===== src/rtl/alu_pkg.sv =====
// Shared types for the pipelined ALU: operation codes, FSM states and op-class helpers.
package alu_pkg;

    typedef enum logic [4:0] {
        OP_ADD  = 5'b00000,
        OP_SLL  = 5'b00001,
        OP_SLT  = 5'b00010,
        OP_SLTU = 5'b00011,
        OP_XOR  = 5'b00100,
        OP_SRL  = 5'b00101,
        OP_OR   = 5'b00110,
        OP_AND  = 5'b00111,
        OP_SUB  = 5'b01000,
        OP_SRA  = 5'b01101,
        OP_BEQ  = 5'b10000,
        OP_BNE  = 5'b10001,
        OP_BLT  = 5'b10100,
        OP_BGE  = 5'b10101,
        OP_BLTU = 5'b10110,
        OP_BGEU = 5'b10111,
        OP_PASS = 5'b11111
    } alu_op_e;

    typedef enum logic [1:0] {
        IDLE,
        SHIFT,
        DONE
    } alu_state_e;

    function automatic logic is_shift(input logic [4:0] op);
        return (op == OP_SLL) || (op == OP_SRL) || (op == OP_SRA);
    endfunction

    function automatic logic is_branch(input logic [4:0] op);
        return (op == OP_BEQ) || (op == OP_BNE) || (op == OP_BLT) ||
               (op == OP_BGE) || (op == OP_BLTU) || (op == OP_BGEU);
    endfunction

endpackage


===== src/rtl/alu_shift_step.sv =====
// Combinational single-step shifter: moves value by 0..SHIFT_STEP positions.
module alu_shift_step #(
    parameter int unsigned XLEN       = 32,
    parameter int unsigned SHIFT_STEP = 8
) (
    input  logic [XLEN-1:0]                    value_i,
    input  logic                               right_i,
    input  logic                               arith_i,
    input  logic [$clog2(SHIFT_STEP+1)-1:0]    amount_i,
    output logic [XLEN-1:0]                    result_o
);

    always_comb begin
        result_o = value_i;
        if (!right_i) begin
            result_o = value_i << amount_i;
        end else if (arith_i) begin
            result_o = $unsigned($signed(value_i) >>> amount_i);
        end else begin
            result_o = value_i >> amount_i;
        end
    end

endmodule


===== src/rtl/alu_pipe.sv =====
// Handshaked integer ALU with branch resolution; shifts iterate SHIFT_STEP bits per cycle.
module alu_pipe
    import alu_pkg::*;
#(
    parameter int unsigned XLEN       = 32,
    parameter int unsigned SHIFT_STEP = 8
) (
    input  logic            clk_i,
    input  logic            rst_ni,
    input  logic            valid_i,
    output logic            ready_o,
    input  logic [4:0]      op_i,
    input  logic [XLEN-1:0] a_i,
    input  logic [XLEN-1:0] b_i,
    output logic            valid_o,
    input  logic            ready_i,
    output logic [XLEN-1:0] result_o,
    output logic            branch_o,
    output logic            illegal_o
);

    localparam int unsigned SHW = $clog2(XLEN);
    localparam int unsigned AMW = $clog2(SHIFT_STEP + 1);

    alu_state_e      state_q, state_d;
    logic [XLEN-1:0] val_q, result_q;
    logic [SHW-1:0]  rem_q, rem_next;
    logic [4:0]      op_q;
    logic            branch_q, illegal_q;

    logic [SHW-1:0]  sh;
    logic            accept, long_shift;
    logic [XLEN-1:0] res_d, shifted;
    logic            br_d, ill_d;
    logic [AMW-1:0]  step;

    assign sh         = b_i[SHW-1:0];
    assign ready_o    = (state_q == IDLE) || ((state_q == DONE) && ready_i);
    assign accept     = valid_i && ready_o;
    assign long_shift = is_shift(op_i) && (sh != '0);
    assign valid_o    = (state_q == DONE);
    assign result_o   = result_q;
    assign branch_o   = branch_q;
    assign illegal_o  = illegal_q;

    always_comb begin
        res_d = '0;
        br_d  = 1'b0;
        ill_d = 1'b0;
        case (op_i)
            OP_ADD:                  res_d = a_i + b_i;
            OP_SUB:                  res_d = a_i - b_i;
            OP_SLL, OP_SRL, OP_SRA:  res_d = a_i;  // only taken directly when sh == 0
            OP_SLT:                  res_d = {{(XLEN-1){1'b0}}, $signed(a_i) < $signed(b_i)};
            OP_SLTU:                 res_d = {{(XLEN-1){1'b0}}, a_i < b_i};
            OP_XOR:                  res_d = a_i ^ b_i;
            OP_OR:                   res_d = a_i | b_i;
            OP_AND:                  res_d = a_i & b_i;
            OP_PASS:                 res_d = a_i;
            OP_BEQ:                  br_d  = (a_i == b_i);
            OP_BNE:                  br_d  = (a_i != b_i);
            OP_BLT:                  br_d  = ($signed(a_i) < $signed(b_i));
            OP_BGE:                  br_d  = ($signed(a_i) >= $signed(b_i));
            OP_BLTU:                 br_d  = (a_i < b_i);
            OP_BGEU:                 br_d  = (a_i >= b_i);
            default:                 ill_d = 1'b1;
        endcase
        if (is_branch(op_i)) begin
            res_d = {{(XLEN-1){1'b0}}, br_d};
        end
    end

    always_comb begin
        if (int'(rem_q) >= SHIFT_STEP) begin
            step = AMW'(SHIFT_STEP);
        end else begin
            step = AMW'(rem_q);
        end
        rem_next = rem_q - SHW'(step);
    end

    alu_shift_step #(
        .XLEN       (XLEN),
        .SHIFT_STEP (SHIFT_STEP)
    ) u_shift_step (
        .value_i  (val_q),
        .right_i  (op_q != OP_SLL),
        .arith_i  (op_q == OP_SRA),
        .amount_i (step),
        .result_o (shifted)
    );

    always_ff @(posedge clk_i or negedge rst_ni) begin
        if (!rst_ni) begin
            state_q <= IDLE;
        end else begin
            state_q <= state_d;
        end
    end

    always_comb begin
        state_d = state_q;
        case (state_q)
            IDLE: begin
                if (valid_i) begin
                    state_d = long_shift ? SHIFT : DONE;
                end
            end
            SHIFT: begin
                if (rem_next == '0) begin
                    state_d = DONE;
                end
            end
            DONE: begin
                if (ready_i) begin
                    if (valid_i) begin
                        state_d = long_shift ? SHIFT : DONE;
                    end else begin
                        state_d = IDLE;
                    end
                end
            end
            default: state_d = IDLE;
        endcase
    end

    always_ff @(posedge clk_i or negedge rst_ni) begin
        if (!rst_ni) begin
            val_q     <= '0;
            rem_q     <= '0;
            op_q      <= '0;
            result_q  <= '0;
            branch_q  <= 1'b0;
            illegal_q <= 1'b0;
        end else if (accept) begin
            if (long_shift) begin
                val_q <= a_i;
                rem_q <= sh;
                op_q  <= op_i;
            end else begin
                result_q  <= res_d;
                branch_q  <= br_d;
                illegal_q <= ill_d;
            end
        end else if (state_q == SHIFT) begin
            val_q <= shifted;
            rem_q <= rem_next;
            if (rem_next == '0) begin
                result_q  <= shifted;
                branch_q  <= 1'b0;
                illegal_q <= 1'b0;
            end
        end
    end

endmodule


===== config.mk =====
export PLATFORM = ihp-sg13g2
export DESIGN_NAME = alu_pipe
export DESIGN_NICKNAME = d
export VERILOG_FILES = /design/src/rtl/alu_pkg.sv /design/src/rtl/alu_shift_step.sv /design/src/rtl/alu_pipe.sv
export SDC_FILE = /design/constraint.sdc
export NUM_CORES = 1
export LEC_CHECK = 0
export BUFFER_PORTS_ARGS = -buffer_cell sg13g2_buf_2
export CAP_MARGIN = 20
export CORE_AREA = 24 24 251 254
export CTS_CLUSTER_DIAMETER = 150
export CTS_CLUSTER_SIZE = 7
export DETAILED_ROUTE_END_ITERATION = 8
export DIE_AREA = 0 0 275 278
export SLEW_MARGIN = 5
export SYNTH_ARGS = -nofsm -noshare
export SYNTH_HDL_FRONTEND = slang
export SYNTH_SLANG_ARGS = --single-unit

===== constraint.sdc =====
create_clock -name clk_i -period 4.3 [get_ports clk_i]
set_input_delay 0.43 -clock clk_i [delete_from_list [all_inputs] [get_ports clk_i]]
set_output_delay 0.43 -clock clk_i [all_outputs]
set_load 0.02 [all_outputs]

==> flow_summary_export.csv, run 1 <==
group,metric,value,unit
clock_tree,cts_made_buffers,17,
global_routing,grt_pass1_vias,13300,
floorplan,dieArea,76500,um2
floorplan,io_pins,109,
detailed_routing,wl_per_cell,32.0,um
floorplan,row_count,60,
sta,finalCriticalPeriod,2.91,ns
sta,worst_slew_pin_slew,0.817,ns
synthesis,yosys-top-cells-count,"o21ai_1 (281), nand2_1 (208), nor2_1 (173)",
synthesis,synth_most_common_cell,"o21ai_1",
clock_tree,path_clk_slew,0.03,ns
floorplan,start_util,42.6,%
detailed_routing,dr.pass1.iters,7,
synthesis,syn_area,21900,um2
finish,drive_gt1_share,7.43,%
critical_path,crit_type,"primary input to flop",
finish,final_util,43.6,%
critical_path,path_cells,"buf_2 -> buf_1 -> nand2b_1 -> o21ai_1 -> a221oi_1 -> a221oi_1 -> a221oi_1 -> a221oi_1 -> o21ai_1 -> and2_1 -> o21ai_1 -> mux2_1 -> nand3_1 -> nand4_1 -> a22oi_1",
sta,maxSlewHeadroom,67.4,%
synthesis,yosysWarnings,1,
critical_path,path_max_fanout,8,
critical_path,arrival,3.06,ns
place,numPortBuffers,108,
status,status,"finished with violations",
synthesis,syn_inst,1868,
floorplan,die_width,275,um
sta,final.setup.tns,0,ns
detailed_routing,drc_errors,0,
floorplan,tap_cells,0,
critical_path,cp_slowest_cell,"a221oi_1",
finish,fin_nets,2010,
place,place_area,21600,um2
min_path,hp-class,"flop to flop",
detailed_routing,drt-total-wl,61.9,mm
place,place_congestion,0.515,
floorplan,placeableCoreArea,51400,um2
clock_tree,postCtsSetupBuffers,0,
global_routing,grt_antenna_before_repair,0,
place,hpwlAfterDp,51.3,mm
synthesis,synth-seq-cells,78,
sta,hold_violations,0,
synthesis,synth_nets,1941,
synthesis,yosysTopAreaCell,"dfrbpq_1",
job,cap_violations,0,
clock_tree,cts_buffer_depth,2,
sta,fmax,0.344,GHz
critical_path,cp-start-kind,"primary input",
critical_path,cp_top_family,"compound AO/OA/AOI/OAI gates",
critical_path,cp_common_cell,"a221oi_1",
power,pwr_density_cell,218,nW/um2
clock_tree,postCtsHoldBufs,0,
clock_tree,cts_sinks,78,
finish,final_area,22400,um2
sta,finalCritPeriodShare,67.6,%
sta,setup_ws,1.39,ns
critical_path,cp-end-kind,"flop",
sta,skew,0.00944,ns
synthesis,ys_types,43,
detailed_routing,drt-initial-drc-count,1330,
synthesis,yosysSeqAreaShare,17.5,%
critical_path,critPathMaxStageDelay,0.42,ns
critical_path,cp.required,4.45,ns
clock_tree,root_buffer,"buf_8",
finish,diodes,0,
detailed_routing,drt-vias-per-instance,7.27,
place,place_ws,1.11,ns
synthesis,synthFlopType,"dfrbpq_1",
sta,setup_viol,0,
synthesis,synth_area_leaders,"dfrbpq_1 (17%), o21ai_1 (12%), nand2_1 (6.9%)",
sta,rsz0062_at_grt,"no",
global_routing,grt.total_usage,10.4,%
floorplan,die_h,278,um
clock_tree,cts-htree-levels,4,
status,violations,"max-fanout violations",
finish,area_growth,2.34,%
detailed_routing,ant_nets,0,
critical_path,path_buf_inv,2,
synthesis,syn_avg_cell_area,11.7,um2
global_routing,grt_start_max_net_pins,17,
sta,drv_fanout,1,
detailed_routing,vias,14100,
clock_tree,cts_tree,"built",
power,p_leak,1890,nW
clock_tree,clk_latency,0.30,ns
global_routing,grt_pass1_wl,93.4,mm
sta,drv_slew,0,
global_routing,grt-ovfl-total,0,
synthesis,yosysTopAreaCellShare,17.5,%
power,peakVddDrop,0.00579,V
clock_tree,cts_resized,0,
-- through the flow --
stage	std cells	total power [mW]	hold slack, ns
global placement	1918	3.99	0.267
finish	1937	4.89	0.275
CTS	1937	4.84	0.278
global route	1937	5.15	0.286
detailed placement	1918	4.01	0.268
floorplan	1868	3.35	0.258
-- routing by layer --
metal   GRT usage, %  wire [um]  vias to the layer above  share of wire [%]
Metal2          26.4      29500                     6589                 48
Metal1             -          -                     6694                  -
Metal4         0.480       5390                       21                8.7
Metal5        0.0581        192                        -               0.31
Metal3          15.8      26800                      775                 43
-- report_power, final --
group          internal [mW]  switching [mW]
combinational           1.01            1.45
clock                  0.558           0.251
sequential              1.35           0.259
total                   2.92            1.96
-- cells by family after synthesis --
logic type	after synthesis	synth area share [%]
DFF	78	17.5
muxes	91	9.36
and+or+nand+nor	705	27.1
buffers and inverters	330	14.1
AOI/OAI and AO/OA	604	28.1
xor gates and xnor gates	60	3.98
-- registers in the layout (all words and copies together) (netlist names) --
signal and flops:
op_q 5, state_q 2, illegal_o 1, result_o 32
branch_o 1, rem_q 5, val_q 32
-- final timing paths --
| kind | depth (start not counted) | to | startpoint | slack, ns |
|---|---|---|---|---|
| worst max register to register | 13 | result_o[26]$_DFFE_PN0P_ | rem_q[0]$_DFFE_PN0P_ | 1.73 |
| worst max-delay path | 15 | result_o[0]$_DFFE_PN0P_ | a_i[2] | 1.39 |
| worst min-delay path | 1 | op_q[1]$_DFFE_PN0P_ | op_q[1]$_DFFE_PN0P_ | 0.28 |
| worst min register to register | 1 | op_q[1]$_DFFE_PN0P_ | op_q[1]$_DFFE_PN0P_ | 0.28 |
| max in group asynchronous | 5 | result_o[1]$_DFFE_PN0P_ | rst_ni | 3.02 |
| min in group asynchronous | 2 | val_q[24]$_DFFE_PN0P_ | rst_ni | 0.53 |
-- final cells by class --
type | count | area (um2)
timing repair buffer | 307 | 2420
fill | 3363 | 29000
inverter | 73 | 412
sequential | 78 | 3820
clock buffer | 17 | 749
clock inverter | 2 | 10.9
multi-input combinational | 1460 | 15000
-- layout by cell type (no fill, tap or decap), types with 2 or more instances in the layout --
cell	instances
nand3b_1	9
and2_1	32
nor2b_1	27
buf_1	199
buf_16	16
buf_2	108
mux4_1	20
xor2_1	27
mux2_1	71
nand2_2	2
a22oi_1	38
a21o_1	50
or3_1	7
inv_2	5
a221oi_1	72
nand2_1	208
or4_1	3
nand4_1	14
a21oi_1	159
nor2b_2	2
inv_1	69
xnor2_1	33
dfrbpq_1	78
o21ai_1	281
and3_1	15
nor4_1	10
a21oi_2	3
or2_1	18
nand2b_1	55
nor2_1	173
and4_1	3
nand3_1	53
nor3_1	69
No activity file was read; power rests on OpenSTA's default activity.
==> inputs of run 2 (changes only) <==
- ABC_AREA: not set -> 1
- CORE_AREA: 24 24 251 254 -> 24 24 236 239
- DIE_AREA: 0 0 275 278 -> 0 0 260 263
- clock period: 4.3 -> 2.8 ns (I/O delays scaled with it)
==> flow_summary_export.csv, run 2 <==
group,metric,value,unit
global_routing,grt_pass1_wl,80.6,mm
synthesis,synth-seq-cells,78,
sta,skew,0.00631,ns
floorplan,tap_cells,0,
sta,drv_slew,0,
critical_path,cp_common_cell,"nand2_2",
critical_path,critPathMaxStageDelay,0.16,ns
synthesis,syn_inst,1831,
finish,diodes,0,
critical_path,cp_slowest_cell,"o21ai_1",
power,p_leak,1590,nW
min_path,worstHoldPathCells,3,
detailed_routing,drt-vias-per-instance,6.53,
floorplan,placeableCoreArea,44800,um2
detailed_routing,routedLengthmetal2,25.5,mm
detailed_routing,wl_per_cell,26.9,um
min_path,hp-class,"primary input to flop",
critical_path,cp.required,2.97,ns
synthesis,yosysWarnings,1,
detailed_routing,wl_metal4,4.21,mm
detailed_routing,wl_metal3,23.2,mm
floorplan,dieArea,68400,um2
min_path,hp-start,"b_i[1]",
clock_tree,cts_resized,0,
global_routing,grt.total_usage,9.97,%
power,pwr_density_cell,402,nW/um2
global_routing,grt_start_max_net_pins,17,
detailed_routing,vias,12900,
clock_tree,path_clk_slew,0.03,ns
floorplan,start_util,42.6,%
critical_path,crit_type,"primary input to flop",
clock_tree,cts_sinks,78,
detailed_routing,drt-total-wl,53.0,mm
critical_path,cp-end-kind,"flop",
detailed_routing,drt-initial-drc-count,1006,
clock_tree,cts_buffer_depth,2,
sta,rsz0062_at_grt,"no",
place,place_area,19700,um2
power,peakVddDrop,0.00674,V
synthesis,syn_avg_cell_area,10.4,um2
clock_tree,clk_latency,0.29,ns
detailed_routing,dr.pass1.iters,5,
synthesis,synth_most_common_cell,"nand2_1",
synthesis,synth_nets,1904,
floorplan,die_h,263,um
synthesis,yosysTopAreaCell,"dfrbpq_1",
job,cap_violations,0,
finish,fillers,2975,
place,placed_cells,1951,
clock_tree,cts-htree-levels,4,
finish,area_growth,7.10,%
sta,finalCriticalPeriod,2.51,ns
floorplan,io_pins,109,
sta,finalCritPeriodShare,89.7,%
critical_path,timing.rr.start,"op_q[1]$_DFFE_PN0P_",
sta,final.setup.tns,0,ns
finish,fin_cells,1970,
critical_path,arrival,2.68,ns
detailed_routing,ant_nets,0,
clock_tree,cts_made_buffers,17,
sta,hold_violations,0,
floorplan,die_width,260,um
place,numPortBuffers,108,
critical_path,ff2ff_path_depth,13,
sta,fmax,0.398,GHz
finish,layout_common_cells,"nand2_1 (261), nor2_1 (250), a21oi_1 (222)",
sta,drv_fanout,1,
global_routing,grt-ovfl-total,0,
global_routing,grt_pass1_vias,12100,
finish,fin_nets,2043,
sta,setup_viol,0,
synthesis,ys_types,35,
min_path,hold_end,"rem_q[1]$_DFFE_PN0P_",
synthesis,yosys-top-cells-count,"nand2_1 (261), nor2_1 (250), a21oi_1 (222)",
sta,worst_hold_slack,0.204,ns
clock_tree,cts_tree,"built",
synthesis,yosysSeqAreaShare,20.0,%
status,status,"finished with violations",
finish,mostFrequentLayoutCell,"nand2_1",
critical_path,reg2reg_to,"result_o[13]$_DFFE_PN0P_",
critical_path,cp-start-kind,"primary input",
detailed_routing,drc_errors,0,
place,hpwlAfterDp,44.9,mm
finish,final_area,20400,um2
critical_path,path_max_fanout,6,
place,place_congestion,0.507,
clock_tree,postCtsHoldBufs,0,
critical_path,rrSetupSlack,0.62,ns
synthesis,synth_area_leaders,"dfrbpq_1 (20%), a21oi_1 (11%), nand2_1 (9.9%)",
synthesis,syn_area,19100,um2
critical_path,setup.worst_path.start,"b_i[0]",
synthesis,synthFlopType,"dfrbpq_1",
finish,drive_gt1_share,11.8,%
clock_tree,root_buffer,"buf_8",
floorplan,row_count,56,
clock_tree,postCtsSetupBuffers,0,
sta,worst_slew_pin_slew,0.421,ns
global_routing,grt_antenna_before_repair,0,
synthesis,yosysTopAreaCellShare,20.0,%
status,violations,"max-fanout violations",
sta,maxSlewHeadroom,83.2,%
## run 2: critical path: cells and delay by family
kind / cells / cell delay, ns
XOR/XNOR: 1 / 0.06
AND/OR/NAND/NOR: 28 / 1.93
AO/OA/AOI/OAI: 3 / 0.33
buffers and inverters: 1 / 0.09
## run 2: cell type report
type                            instances  area (um2)  area share [%]
Inverter                              222        1220            5.99
Clock buffer                           17         749            3.66
Clock inverter                          2        10.9          0.0532
Timing Repair Buffer                  274        2210            10.8
Multi-Input combinational cell       1377       12400            60.8
Sequential cell                        78        3820            18.7
## run 2: routing by layer
metal	vias up	track usage, %	part of all wire (%)
Metal5	-	0	0.092
Metal3	619	15.5	44
Metal2	5875	24.8	48
Metal1	6345	-	-
Metal4	16	0.641	7.9
## run 2: kinds of logic (layout without fill, tap and decap cells)
group                     count (synthesis)  in the layout  share of synthesized area (%)
muxes                                    15             15                           1.43
and+or+nand+nor                         802            802                           34.5
AOI/OAI and AO/OA                       551            551                           28.5
buffers and inverters                   376            515                           14.9
xor gates and xnor gates                  9              9                          0.684
DFF                                      78             78                           20.0
## run 2: power breakdown
| part | switching [mW] | internal [mW] |
|---|---|---|
| registers | 0.213 | 2.14 |
| logic | 3.02 | 1.62 |
| clock network | 0.373 | 0.856 |
| total | 3.61 | 4.62 |
## run 2: worst max-delay path by stage
stage / endpoint / depth (start not counted) / slack (ns)
after global placement: result_o[30]$_DFFE_PN0P_ / 35 / 0.10
after CTS: result_o[28]$_DFFE_PN0P_ / 33 / 0.34
after detailed placement: result_o[28]$_DFFE_PN0P_ / 33 / 0.02
after global routing: result_o[28]$_DFFE_PN0P_ / 33 / 0.07
final: result_o[28]$_DFFE_PN0P_ / 33 / 0.29
after floorplan: result_o[30]$_DFFE_PN0P_ / 35 / 0.42
## run 2: metrics by stage
stage                     utilization [%]  setup slack (ns)  total power [mW]
after floorplan                         -             0.419              5.40
after global placement               43.9             0.104              6.86
after detailed placement             43.9            0.0241              6.89
after CTS                            45.6             0.341              8.14
after global routing                 45.6            0.0682              8.77
final                                45.6             0.289              8.23
==> inputs of run 3 (changes only) <==
- BUFFER_PORTS_ARGS: -buffer_cell sg13g2_buf_2 -> not set
- CELL_PAD_IN_SITES_DETAIL_PLACEMENT: not set -> 1
- CELL_PAD_IN_SITES_GLOBAL_PLACEMENT: not set -> 2
- CORE_AREA: 24 24 236 239 -> 24 24 250 253
- DIE_AREA: 0 0 260 263 -> 0 0 274 277
- DONT_BUFFER_PORTS: not set -> 1
- PLACE_DENSITY_LB_ADDON: not set -> 0.1
- REMOVE_ABC_BUFFERS: not set -> 1
==> flow_summary_export.csv, run 3 (synthesized netlist as in run 2, its figures left out) <==
group,metric,value,unit
finish,mostFrequentLayoutCell,"nand2_1",
clock_tree,path_clk_slew,0.03,ns
floorplan,row_count,59,
floorplan,placeableCoreArea,50300,um2
floorplan,die_h,277,um
critical_path,crit_type,"primary input to flop",
finish,fin_nets,1961,
critical_path,arrival,2.64,ns
critical_path,cp-end-kind,"flop",
sta,worst_hold_slack,0.0793,ns
finish,layout_common_cells,"nand2_1 (261), nor2_1 (250), a21oi_1 (222)",
critical_path,cp_common_cell,"nand2_2",
detailed_routing,wl_metal3,29.5,mm
detailed_routing,drc_errors,0,
sta,setup_viol,0,
detailed_routing,dr.pass1.iters,4,
power,peakVddDrop,0.00722,V
detailed_routing,drt-vias-per-instance,6.50,
clock_tree,cts_made_buffers,17,
critical_path,cp_slowest_cell,"o21ai_1",
place,place_ws,0.0796,ns
critical_path,cp.required,2.98,ns
detailed_routing,vias,12300,
clock_tree,clk_latency,0.31,ns
floorplan,start_util,37.9,%
clock_tree,root_buffer,"buf_8",
global_routing,grt.total_usage,10.7,%
finish,fin_cells,1888,
floorplan,io_pins,109,
power,pwr_density_cell,424,nW/um2
detailed_routing,wl_metal4,1.89,mm
clock_tree,cts_tree,"built",
job,cap_violations,0,
detailed_routing,drt-total-wl,62.6,mm
clock_tree,postCtsHoldBufs,0,
sta,drv_slew,0,
finish,fillers,4058,
floorplan,dieArea,75900,um2
critical_path,ff2ff_path_depth,13,
detailed_routing,drt-initial-drc-count,683,
clock_tree,cts_buffer_depth,2,
global_routing,grt_pass1_vias,12700,
status,violations,"max-fanout violations",
place,place_congestion,0.499,
sta,final.setup.tns,0,ns
sta,skew,0.0126,ns
detailed_routing,ant_nets,0,
critical_path,critPathMaxStageDelay,0.18,ns
place,placed_cells,1869,
sta,worst_slew_pin_slew,0.451,ns
sta,drv_fanout,1,
power,power.total,8.35,mW
clock_tree,cts_sinks,78,
sta,finalCritPeriodShare,87.7,%
global_routing,grt_start_max_net_pins,79,
global_routing,grt_antenna_before_repair,0,
finish,final_util,39.2,%
finish,diodes,0,
sta,fmax,0.407,GHz
place,hpwlAfterDp,53.1,mm
finish,final_area,19700,um2
place,place_area,18900,um2
sta,setup_ws,0.344,ns
finish,drive_gt1_share,7.42,%
power,p_leak,1790,nW
sta,finalCriticalPeriod,2.46,ns
status,status,"finished with violations",
floorplan,die_width,274,um
sta,hold_violations,0,
sta,maxSlewHeadroom,82.0,%
place,numPortBuffers,0,
clock_tree,cts_resized,0,
floorplan,tap_cells,0,
sta,rsz0062_at_grt,"no",
global_routing,grt_pass1_wl,92.9,mm
critical_path,cp-start-kind,"primary input",
min_path,hp-class,"primary input to async pin",
detailed_routing,routedLengthmetal2,31.1,mm
clock_tree,postCtsSetupBuffers,0,
detailed_routing,wl_per_cell,33.2,um
clock_tree,cts-htree-levels,4,
global_routing,grt-ovfl-total,0,
finish,area_growth,3.22,%
critical_path,path_max_fanout,6,
run 3: changes by cell type in the layout (fill, tap and decap cells not counted):
cell   change
buf_2     -96
buf_1     +10
buf_4      +4
run 3: worst paths after layout:
path	startpoint	endpoint	slack, ns
max	b_i[0]	result_o[28]$_DFFE_PN0P_	0.34
min	rst_ni	result_o[17]$_DFFE_PN0P_	0.08
max reg2reg	op_q[0]$_DFFE_PN0P_	result_o[16]$_DFFE_PN0P_	0.67
min reg2reg	op_q[1]$_DFFE_PN0P_	op_q[1]$_DFFE_PN0P_	0.28
max in group asynchronous	rst_ni	op_q[4]$_DFFE_PN0P_	2.63
min in group clk_i	b_i[4]	rem_q[4]$_DFFE_PN0P_	0.10
run 3: critical path: cells and delay by family:
family,cells,cell delay (ns)
compound gates,3,0.36
xor+xnor,1,0.06
simple gates,28,1.93
run 3: cell type report:
| cell class | count | area [um2] | area share, % |
|---|---|---|---|
| Clock buffer | 17 | 749 | 3.80 |
| Clock inverter | 2 | 10.9 | 0.0552 |
| Multi-Input combinational cell | 1377 | 12400 | 63.1 |
| Sequential cell | 78 | 3820 | 19.4 |
| Timing Repair Buffer | 192 | 1470 | 7.45 |
| Inverter | 222 | 1220 | 6.21 |
run 3: metal layers:
layer / share of wire [%] / vias up / GRT usage [%]
Metal5: 0.077 / - / 0
Metal1: - / 6185 / -
Metal2: 50 / 5830 / 25.0
Metal3: 47 / 247 / 18.1
Metal4: 3.0 / 7 / 0.259
run 3: where the power goes:
part / internal, mW / switching, mW
combinational: 1.61 / 2.96
clock: 0.858 / 0.417
sequential: 2.15 / 0.366
